===== config.mk =====
export PLATFORM = ihp-sg13g2
export DESIGN_NAME = bfm_ahbl_arbiter
export DESIGN_NICKNAME = d
export VERILOG_FILES = /design/src/rtl/bfm_ahbl_arbiter.sv
export SDC_FILE = /design/constraint.sdc
export NUM_CORES = 1
export LEC_CHECK = 0
export BUFFER_PORTS_ARGS = -buffer_cell sg13g2_buf_2
export CAP_MARGIN = 25
export CORE_MARGIN = 25
export CORE_UTILIZATION = 45
export DETAILED_ROUTE_END_ITERATION = 10
export HOLD_SLACK_MARGIN = 0.06
export MAX_ROUTING_LAYER = Metal4
export PLACE_DENSITY = 0.88
export SYNTH_ARGS = -nofsm -noshare
export SYNTH_HDL_FRONTEND = slang
export SYNTH_SLANG_ARGS = --single-unit

===== constraint.sdc =====
create_clock -name HCLK -period 1.2 [get_ports HCLK]
set_input_delay 0.12 -clock HCLK [delete_from_list [all_inputs] [get_ports HCLK]]
set_output_delay 0.12 -clock HCLK [all_outputs]
set_load 0.02 [all_outputs]

===== src/rtl/bfm_ahbl_arbiter.sv =====
// Two-master AHB-Lite arbiter BFM. Each master port has a one-deep hold
// register. A captured transfer is reissued to the single slave as NONSEQ
// SINGLE when its port owns the address phase. Ownership is round-robin and
// can be held by HMASTLOCK.
module bfm_ahbl_arbiter #(
    parameter int LOCK_EN = 1,
    parameter int TPD     = 1
) (
    input  logic        HCLK,
    input  logic        HRESETN,
    // master port 0
    input  logic [31:0] HADDR_M0,
    input  logic [1:0]  HTRANS_M0,
    input  logic        HWRITE_M0,
    input  logic [2:0]  HSIZE_M0,
    input  logic [2:0]  HBURST_M0,
    input  logic [3:0]  HPROT_M0,
    input  logic        HMASTLOCK_M0,
    input  logic [31:0] HWDATA_M0,
    output logic [31:0] HRDATA_M0,
    output logic        HREADY_M0,
    output logic        HRESP_M0,
    // master port 1
    input  logic [31:0] HADDR_M1,
    input  logic [1:0]  HTRANS_M1,
    input  logic        HWRITE_M1,
    input  logic [2:0]  HSIZE_M1,
    input  logic [2:0]  HBURST_M1,
    input  logic [3:0]  HPROT_M1,
    input  logic        HMASTLOCK_M1,
    input  logic [31:0] HWDATA_M1,
    output logic [31:0] HRDATA_M1,
    output logic        HREADY_M1,
    output logic        HRESP_M1,
    // slave side
    output logic [31:0] HADDR,
    output logic [1:0]  HTRANS,
    output logic        HWRITE,
    output logic [2:0]  HSIZE,
    output logic [2:0]  HBURST,
    output logic [3:0]  HPROT,
    output logic        HMASTLOCK,
    output logic [31:0] HWDATA,
    input  logic [31:0] HRDATA,
    input  logic        HREADYIN,
    input  logic        HRESP,
    output logic        HMASTER
);

    // TPD is a simulation-only output delay; it and the burst type and
    // HTRANS[0] have no functional effect here, since every issued
    // transfer is SINGLE.
    logic [31:0] unused_tpd;
    logic        unused_bits;
    assign unused_tpd  = 32'(TPD);
    assign unused_bits = ^{HBURST_M0, HBURST_M1, HTRANS_M0[0], HTRANS_M1[0]};

    logic [31:0] m_addr  [2];
    logic [2:0]  m_size  [2];
    logic [3:0]  m_prot  [2];
    logic [31:0] m_wdata [2];
    logic [1:0]  m_req, m_write, m_lock;

    assign m_addr[0]  = HADDR_M0;
    assign m_addr[1]  = HADDR_M1;
    assign m_size[0]  = HSIZE_M0;
    assign m_size[1]  = HSIZE_M1;
    assign m_prot[0]  = HPROT_M0;
    assign m_prot[1]  = HPROT_M1;
    assign m_wdata[0] = HWDATA_M0;
    assign m_wdata[1] = HWDATA_M1;
    assign m_req      = {HTRANS_M1[1], HTRANS_M0[1]};
    assign m_write    = {HWRITE_M1, HWRITE_M0};
    assign m_lock     = {HMASTLOCK_M1, HMASTLOCK_M0};

    logic [31:0] cap_addr [2];
    logic [2:0]  cap_size [2];
    logic [3:0]  cap_prot [2];
    logic [1:0]  cap_write, cap_lock;
    logic [1:0]  pend, pend_nxt, hready, hresp, capture;
    logic        amaster, amaster_nxt, last_grant, last_grant_nxt;
    logic        dvalid, downer, lock_hold, lock_nxt;
    logic        issue, accept, may_switch;

    assign issue  = pend[amaster];
    assign accept = issue & HREADYIN;

    // Per-port ready/response: the data-phase owner follows the slave,
    // a port with a held transfer stalls, otherwise the port is free.
    always_comb begin
        hready  = '0;
        hresp   = '0;
        for (int i = 0; i < 2; i++) begin
            if (dvalid && (downer == 1'(i))) begin
                hready[i] = HREADYIN;
                hresp[i]  = HRESP;
            end else begin
                hready[i] = ~pend[i];
            end
        end
        capture = hready & m_req;
    end

    // Next hold-register set, lock state and round-robin grant.
    always_comb begin
        pend_nxt       = pend;
        amaster_nxt    = amaster;
        last_grant_nxt = last_grant;
        for (int i = 0; i < 2; i++) begin
            if (capture[i])
                pend_nxt[i] = 1'b1;
            else if (accept && (amaster == 1'(i)))
                pend_nxt[i] = 1'b0;
        end
        // The transfer accepted at this edge decides the lock going forward.
        lock_nxt   = accept ? cap_lock[amaster] : lock_hold;
        may_switch = (HREADYIN || !pend[amaster]) && !((LOCK_EN != 0) && lock_nxt);
        if (may_switch) begin
            case (pend_nxt)
                2'b11: begin
                    amaster_nxt    = ~last_grant;
                    last_grant_nxt = ~last_grant;
                end
                2'b01: begin
                    amaster_nxt    = 1'b0;
                    last_grant_nxt = 1'b0;
                end
                2'b10: begin
                    amaster_nxt    = 1'b1;
                    last_grant_nxt = 1'b1;
                end
                default: ;
            endcase
        end
    end

    // Hold registers, address-phase owner and data-phase tracking.
    always_ff @(posedge HCLK or negedge HRESETN) begin
        if (!HRESETN) begin
            pend       <= '0;
            cap_addr   <= '{default: '0};
            cap_size   <= '{default: '0};
            cap_prot   <= '{default: '0};
            cap_write  <= '0;
            cap_lock   <= '0;
            amaster    <= 1'b0;
            last_grant <= 1'b1;
            dvalid     <= 1'b0;
            downer     <= 1'b0;
            lock_hold  <= 1'b0;
        end else begin
            for (int i = 0; i < 2; i++) begin
                if (capture[i]) begin
                    cap_addr[i]  <= m_addr[i];
                    cap_size[i]  <= m_size[i];
                    cap_prot[i]  <= m_prot[i];
                    cap_write[i] <= m_write[i];
                    cap_lock[i]  <= m_lock[i];
                end
            end
            pend       <= pend_nxt;
            amaster    <= amaster_nxt;
            last_grant <= last_grant_nxt;
            lock_hold  <= lock_nxt;
            if (accept) begin
                dvalid <= 1'b1;
                downer <= amaster;
            end else if (HREADYIN) begin
                dvalid <= 1'b0;
            end
        end
    end

    assign HTRANS    = issue ? 2'b10 : 2'b00;
    assign HADDR     = cap_addr[amaster];
    assign HWRITE    = cap_write[amaster];
    assign HSIZE     = cap_size[amaster];
    assign HPROT     = cap_prot[amaster];
    assign HMASTLOCK = cap_lock[amaster];
    assign HBURST    = 3'b000;
    assign HMASTER   = amaster;
    assign HWDATA    = m_wdata[downer];

    assign HREADY_M0 = hready[0];
    assign HREADY_M1 = hready[1];
    assign HRESP_M0  = hresp[0];
    assign HRESP_M1  = hresp[1];
    assign HRDATA_M0 = HRDATA;
    assign HRDATA_M1 = HRDATA;

endmodule

==> impl_metrics.toml, run 1 <==
[global_routing]
grt_max_degree = 17
grt_pass1_vias = 4382
grt_pass1_wl_mm = 37.7
antenna_found_initial = 0
grt_overflow = 0
track_usage = 0.143

[floorplanning]
core_area_sq_um = 18000
die_h_um = 187
fp-row-count = 35
ios = 339
die_w_um = 187
n_tap_cell = 0
start_util = 0.468
die_area_sq_um = 34800

[place]
placed_area_sq_um = 10200
io_buffers = 230
place_ws_ps = -5.62
dp_hpwl_mm = 19.7
gp_routability_congestion = 0.805

[critical_path]
reg2reg_from = "downer"
path_cells = "buf_8 > buf_16 > buf_16 > mux2_1 > buf_8"
critical_path_buf_inv_count = 4
r2r_setup_slack_ps = 80
worst_path_max_delay_cell = "dfrbpq_2"
end_kind = "output port"
crit_family = "buffers and inverters"
slowest_delay_ps = 200
arrival_ps = 1050
worstPathRequired_ps = 1080
r2r-end = "cap_addr[29]"
r2r_cells = 7
start_kind = "register"
cp_max_fo = 8
path_class = "register to output port"

[route]
antenna_left = 0
wl_mm = 27.9
vias_per_cell = 5.94
wl_metal4_mm = 1.66
metal3_length_mm = 12.3
vias = 4079
wirelength_metal2_mm = 13.9
drc = 0
wl_per_cell_um = 40.6
drt_iter0_drc = 215
first_pass_iters = 4

[worst_hold_path]
hp-start = "HREADYIN"
whs_path_depth = 3
min_to = "dvalid"
hold_class = "input port to register"

[flow_run]
maxCapViolations = 0

[power_and_ir_drop]
worst_ir_drop_vdd_v = 0.0106
power_density_nw_per_um2 = 1240
p_leak_nw = 490

[timing]
fin_crit_sh = 0.978
drv_fanout = 1
finalHoldViolations = 0
slew_headroom = 0.903
finClkSkew_ps = 3.53
grt_setup_unrepaired = "yes"
max_freq_mhz = 853
tightest_slew_ps = 243
setup_violations = 0
post-route-min-period_ps = 1170
drv_slew = 0
setup_ws_ps = 27.0

[clocking]
clock_sinks = 89
clkLatencyLatePin_ps = 330
clkTransAtPathRegs_ps = 30
htree_levels = 4
cts_tree = "built"
cts-root-buf = "buf_4"
cts_made_buffers = 17
clockBufferDepth = 2

[final_layout]
layout-drive-gt1-share = 0.422
layout.nets = 874
n_antenna_cell = 0
design_area_sq_um = 12500
syn_to_final_growth_pct = 48.7

[logic_synthesis]
yosys.area.top_type = "dfrbpq_1"
yosys_warnings = 1
netlist_area_sq_um = 8400
yosysSeqAreaShare = 0.519
yosysMostFrequentCell = "mux2_1"
synth_top_area_share = 0.519
yosys-top-cells-count = "mux2_1, dfrbpq_1, buf_1"
syn_inst = 374
synth.distinct_cells = 24
synth.avg_cell_area_sq_um = 22.5
ys_ff_latch = 89
synth_area_leaders = "dfrbpq_1, mux2_1, buf_1, buf_8, nand2_1"
synth-main-ff-cell = "dfrbpq_1"

[status]
status = "finished, violations left"
violations = "max-fanout violations"
how the worst max path moves through the flow:
stage | endpoint | slack, ps | start | cells past startpoint
floorplan | last_grant | 220 | HMASTER | 5
global placement | cap_addr[23] | 50 | dvalid | 6
detailed placement | cap_addr[17] | -6 | dvalid | 6
CTS | HWDATA[7] | -5 | downer | 5
global route | HADDR[20] | -50 | HMASTER | 4
finish | HWDATA[10] | 30 | downer | 5
flip-flops by register name, indices dropped and copies added (netlist names), 2 cells and up:
register / count
cap_prot: 8
cap_lock: 2
pend: 2
cap_write: 2
cap_addr: 64
cap_size: 6
power by group:
part	switching [W]	internal [W]
Combinational	0.00298	0.00406
Sequential	0.000609	0.00608
Clock	0.000784	0.00102
Total	0.00437	0.0112
per-stage QoR:
stage | utilization | setup TNS, ps | cells | hold WS (ps) | total power (W)
3_3_place_gp | 0.565 | 0 | 570 | 240 | 0.0123
4_1_cts | 0.671 | -5.31 | 678 | 118 | 0.0146
3_5_place_dp | 0.565 | -20.7 | 570 | 240 | 0.0125
2_1_floorplan | - | 0 | 377 | 217 | 0.0106
6_report | 0.696 | 0 | 687 | 128 | 0.0155
5_1_grt | 0.696 | -1070 | 687 | 109 | 0.0162
final cells by class:
cell class / count / area, sq um
multi-input cells: 188 / 3170
repair buffers: 375 / 4470
flip-flops and latches: 89 / 4370
inverters: 7 / 38.1
clock inverters: 7 / 38.1
fillers: 694 / 5470
tie cells: 4 / 29.0
clock buffers: 17 / 392
routing by layer:
| layer | global-route usage | share of wire | vias to the layer above |
|---|---|---|---|
| Metal5 | - | 0 | - |
| Metal4 | 0.0201 | 0.059 | 0 |
| Metal3 | 0.160 | 0.44 | 184 |
| Metal2 | 0.243 | 0.50 | 1968 |
| Metal1 | - | - | 1927 |
kinds of logic (layout without fill, tap and decap cells):
kind of cell	after synthesis	in the layout	synth area share
and+or+nand+nor	19	19	0.0205
buffers and inverters	96	406	0.104
muxes	159	159	0.344
other	1	4	0.000864
AOI/OAI and AO/OA	10	10	0.0123
DFF	89	89	0.519
what timing repair did:
item	4_1_cts	5_1_grt
setup buffers	1	9
hold endpoints to repair	83	0
endpoints found under the setup margin	88	106
gates resized for setup	22	42
hold buffers	83	0
worst reg2reg max path, stage by stage, from the launching register on:
cell,delay (ps)
dfrbpq_2,200
buf_1,80
nand2_2,60
mux2_2,160
nand2_1,80
buf_4,140
buf_8,100
mux2_1,170
layout by cell type, fill, tap and decap left out:
master         Yosys  layout
buf_2              2     229
mux2_1           157     154
dfrbpq_1          89      86
dlygate4sd3_1      0      83
buf_8             10      42
buf_1             74      29
inv_1              7      14
nand2_1            8       7
buf_4              3       6
mux2_2             2       5
o21ai_1            4       4
tielo              1       4
dfrbpq_2           0       3
nand2b_1           3       3
buf_16             0       3
a21oi_1            2       2
a22oi_1            2       2
nand2b_2           1       1
nor2_1             1       1
nand2_2            0       1
nor2b_1            1       1
and4_1             1       1
a221oi_1           1       1
and3_1             1       1
nor3_1             1       1
nand4_1            1       1
or2_1              1       1
a21o_1             1       1
Note: power is estimated with default switching activity, not from simulation.
==> run 2, diff against run 1 <==
Settings changed: CORE_ASPECT_RATIO set to 0.8, CORE_UTILIZATION 45 to 35, HOLD_SLACK_MARGIN 0.06 to 0.08, PLACE_DENSITY 0.88 to 0.72.
==> run 2 against run 1 <==
The run still ends with max-fanout violations unresolved. Final cell count is 1.7% lower. Utilization is 17 points lower. Total power rose by 1.0%. Clock-buffer cell count unchanged. Clock power rose by 61%. Maximum frequency rose by 2.9%. Setup slack improved by 33 ps. Sequential cell count is the same. Critical path type unchanged. Largest cell class is now registers.
==> impl_metrics.toml, run 2 (synthesis results as in run 1) <==
[timing]
drv_fanout = 1
max_freq_mhz = 877
post-route-min-period_ps = 1140
finalHoldViolations = 0
hold_slack_ps = 199
grt_setup_unrepaired = "yes"
tightest_slew_ps = 232
setup_violations = 0
fin_crit_sh = 0.950
finClkSkew_ps = 3.45
slew_headroom = 0.907
drv_slew = 0

[critical_path]
arrival_ps = 1020
reg2reg_from = "downer"
startpoint = "HMASTER"
r2r_setup_slack_ps = 90
start_kind = "register"
endpoint = "HSIZE[1]"
worstPathRequired_ps = 1080
end_kind = "output port"
cp_max_fo = 8
r2r_cells = 5
path_class = "register to output port"
r2r-end = "cap_addr[42]"

[worst_hold_path]
hp-start = "HTRANS_M1[1]"
whs_path_depth = 4
hold_class = "input port to register"

[final_layout]
layout-drive-gt1-share = 0.416
n_antenna_cell = 0
layout.nets = 862
fillers = 1214
final_common_cell = "buf_2"
final_cell_mix = "buf_2, mux2_1, dfrbpq_1"
reg_top3 = "cap_addr (64), cap_prot (8), cap_size (6)"
syn_to_final_growth_pct = 48.3
largest_reg_flops = 64
regMostFlops = "cap_addr"

[global_routing]
antenna_found_initial = 0
track_usage = 0.0989
grt_overflow = 0
grt_max_degree = 17
grt_pass1_vias = 4200
grt_pass1_wl_mm = 33.6

[floorplanning]
start_util = 0.357
fp-row-count = 36
die_h_um = 189
n_tap_cell = 0
die_w_um = 223
core_area_sq_um = 23500
die_area_sq_um = 42100
ios = 339

[place]
io_buffers = 230
dp_hpwl_mm = 18.6
gp_routability_congestion = 0.710

[flow_run]
maxCapViolations = 0

[clocking]
cts_made_buffers = 17
cts_tree = "built"
clkLatencyLatePin_ps = 290
cts_setup_buffers = 0
htree_levels = 4
clkTransAtPathRegs_ps = 30
clockBufferDepth = 2
clock_sinks = 89
cts-root-buf = "buf_8"

[route]
antenna_left = 0
wl_metal4_um = 304
drc = 0
wl_mm = 23.1
first_pass_iters = 5
vias_per_cell = 5.44
wl_per_cell_um = 34.2
wirelength_metal2_mm = 13.6
metal3_length_mm = 9.21
vias = 3670
drt_iter0_drc = 117

[power_and_ir_drop]
p_leak_nw = 825
finalPower_w = 0.0157
power_density_nw_per_um2 = 1260
worst_ir_drop_vdd_v = 0.0115

[status]
status = "finished, violations left"
violations = "max-fanout violations"
run 2: cell count changes in the layout (fill, tap and decap cells not counted):
cell and change:
buf_16 +13, mux2_2 -3, buf_2 +8, buf_8 -30
dlygate4sd3_1 +1, nand2_2 -1, buf_4 +4, buf_1 -8
mux2_1 +3, nand2_1 +1
run 2: worst min-delay path by stage:
stage,slack (ps),to
floorplan,220,HMASTER
global placement,240,HRDATA_M0[28]
detailed placement,240,HRDATA_M0[28]
CTS,190,pend[1]
global route,220,pend[1]
finish,200,pend[1]
run 2: final cells by class:
cell class	count	area, sq um	share of cell area
Multi-Input combinational cell	188	3160	0.254
Tie cell	4	29.0	0.00233
Sequential cell	89	4370	0.350
Clock buffer	17	749	0.0601
Clock inverter	7	38.1	0.00306
Timing Repair Buffer	363	4080	0.327
Inverter	7	38.1	0.00306
run 2: report_power, final:
group          switching [W]  total (W)  internal [W]
Combinational        0.00263    0.00614       0.00351
Clock               0.000906    0.00292       0.00201
Sequential          0.000546    0.00663       0.00608
Total                0.00409     0.0157        0.0116
run 2: metrics by stage:
stage / setup TNS, ps / std cells / utilization / cell area [sq um] / worst slack (ps)
floorplan: 0 / 377 / - / 8430 / 216
global placement: 0 / 567 / 0.432 / 10200 / 85.6
global route: -4.89 / 675 / 0.530 / 12500 / -4.89
finish: 0 / 675 / 0.530 / 12500 / 60.3
detailed placement: 0 / 567 / 0.432 / 10200 / 63.0
CTS: -1.24 / 675 / 0.528 / 12400 / -1.10
run 2: critical path, cell delays in order, from the launching register on:
cell and delay (ps):
dfrbpq_2 220, buf_4 130, buf_8 100, mux2_1 170, buf_2 110
run 2: repair_timing:
| action | CTS | global route |
|---|---|---|
| endpoints found under the setup margin | 56 | 50 |
| hold buffers | 84 | 0 |
| hold endpoints to repair | 85 | 0 |
| resized for setup | 22 | 7 |
| pin swaps | 0 | 0 |
run 2: metal layers:
metal,up-vias,part of all wire,global-route usage
Metal2,1728,0.59,0.188
Metal4,0,0.013,0.00144
Metal3,45,0.40,0.105
Metal5,-,0,-
Metal1,1897,-,-
==> run 3, diff against run 2 <==
Settings changed: REMOVE_ABC_BUFFERS set to 1.
==> run 3 against run 2 <==
The flow still finishes with violations (max-fanout violations). Sequential share of layout area down 0.47 points. Cell area rose by 1.3%. Combinational power is 3.3% higher. Non-clock buffer count grew 1. Critical path depth rose by 1. Sequential cell count unchanged. Wire length is 11% higher. Die area is the same. Register-to-register slack better by 30 ps. Sequential power hardly changed. Critical path type unchanged. Largest cell class unchanged. Highest routed layer unchanged.
==> impl_metrics.toml, run 3 (synthesis results as in run 1) <==
[status]
status = "finished, violations left"
violations = "max-fanout violations"

[final_layout]
reg_top3 = "cap_addr (64), cap_prot (8), cap_size (6)"
syn_to_final_growth_pct = 50.2
fin_cells = 676
regArea_sq_um = 4360
largest_reg_flops = 64
final_common_cell = "buf_2"
fillers = 1195
regMostFlops = "cap_addr"
multi_input_area_sq_um = 3160
design_area_sq_um = 12600
final_cell_mix = "buf_2, mux2_1, dfrbpq_1"
n_antenna_cell = 0
layout.nets = 863
layout-drive-gt1-share = 0.422

[route]
antenna_left = 0
wl_per_cell_um = 37.9
drt_iter0_drc = 124
wl_mm = 25.6
first_pass_iters = 4
vias_per_cell = 5.55
vias = 3754
drc = 0

[clocking]
cts_tree = "built"
clockBufferDepth = 2
clkLatencyLatePin_ps = 300
htree_levels = 4
cts_made_buffers = 17
cts-root-buf = "buf_8"
clkTransAtPathRegs_ps = 30
clock_sinks = 89

[power_and_ir_drop]
power_density_nw_per_um2 = 1260
finalPower_w = 0.0159
p_leak_nw = 820
worst_ir_drop_vdd_v = 0.0160

[critical_path]
path_class = "register to output port"
end_kind = "output port"
worstPathRequired_ps = 1080
r2r_setup_slack_ps = 120
start_kind = "register"
arrival_ps = 1020
cp_max_fo = 8
r2r-end = "cap_addr[25]"
r2r_cells = 6
reg2reg_from = "dvalid"

[global_routing]
grt_overflow = 0
track_usage = 0.109
grt_pass1_wl_mm = 36.1
grt_max_degree = 17
grt_pass1_vias = 4223
antenna_found_initial = 0

[floorplanning]
start_util = 0.357
die_w_um = 223
die_area_sq_um = 42100
die_h_um = 189
ios = 339
fp-row-count = 36
n_tap_cell = 0
core_area_sq_um = 23500

[place]
io_buffers = 230
dp_cells = 568
dp_hpwl_mm = 20.0
gp_routability_congestion = 0.755
place_ws_ps = 108
placed_area_sq_um = 10300

[worst_hold_path]
whs_path_depth = 3
hp-start = "HREADYIN"
min_to = "dvalid"
hold_class = "input port to register"

[timing]
finalHoldViolations = 0
drv_fanout = 1
finClkSkew_ps = 1.88
tightest_slew_ps = 229
fin_crit_sh = 0.954
setup_ws_ps = 55.5
max_freq_mhz = 874
drv_slew = 0
post-route-min-period_ps = 1140
setup_violations = 0
slew_headroom = 0.909
grt_setup_unrepaired = "yes"

[flow_run]
maxCapViolations = 0
[run 3: cell count changes in the layout (fill, tap and decap cells not counted)]
cell | previous run | this run
buf_8 | 12 | 20
buf_2 | 237 | 232
buf_1 | 21 | 18
buf_16 | 16 | 17
buf_4 | 10 | 11
dfrbpq_1 | 86 | 87
dfrbpq_2 | 3 | 2
dlygate4sd3_1 | 84 | 83
[run 3: metrics by stage]
stage | hold slack [ps] | setup TNS [ps] | utilization
after global placement | 241 | 0 | 0.438
after CTS | 132 | 0 | 0.531
after floorplan | 201 | -89700 | -
after detailed placement | 241 | 0 | 0.438
after global routing | 160 | -21.5 | 0.537
final | 153 | 0 | 0.537
[run 3: area by class of cell]
type | count | share of cell area
flip-flops and latches | 89 | 0.346
clock inverters | 7 | 0.00302
tie cells | 4 | 0.00230
multi-input cells | 188 | 0.251
inverters | 7 | 0.00302
clock buffers | 17 | 0.0593
repair buffers | 364 | 0.336
[run 3: power by group]
group          total, W  internal (W)  switching (W)
registers       0.00661       0.00608       0.000532
logic           0.00634       0.00367        0.00267
clock network   0.00292       0.00201       0.000910
[run 3: worst max-delay path by stage]
stage | startpoint | slack [ps] | end
2_1_floorplan | downer | -1170 | cap_addr[0]
3_3_place_gp | dvalid | 110 | cap_addr[30]
3_5_place_dp | dvalid | 110 | cap_addr[25]
4_1_cts | downer | 0.9 | HWDATA[27]
5_1_grt | downer | -9 | HWDATA[3]
6_report | downer | 60 | HWDATA[23]
[run 3: what timing repair did]
item                       in CTS  in global routing
hold buffers                   83                  0
hold endpoints to repair       84                  0
setup endpoints to repair      63                 43
gates resized for setup        12                 17
pin swaps                       0                  0
setup buffers                   2                  0
[run 3: worst max-delay path, cell delays in order, from the launching register on]
cell	delay, ps
dfrbpq_2	200
buf_8	90
buf_8	90
buf_8	80
mux2_1	180
buf_8	90
[run 3: routing by layer]
layer	vias up	part of all wire	GRT usage	wire length (um)
Metal5	-	0	-	0
Metal4	0	0.0050	0	129
Metal3	47	0.48	0.140	12300
Metal2	1800	0.51	0.177	13100
Metal1	1907	-	-	-
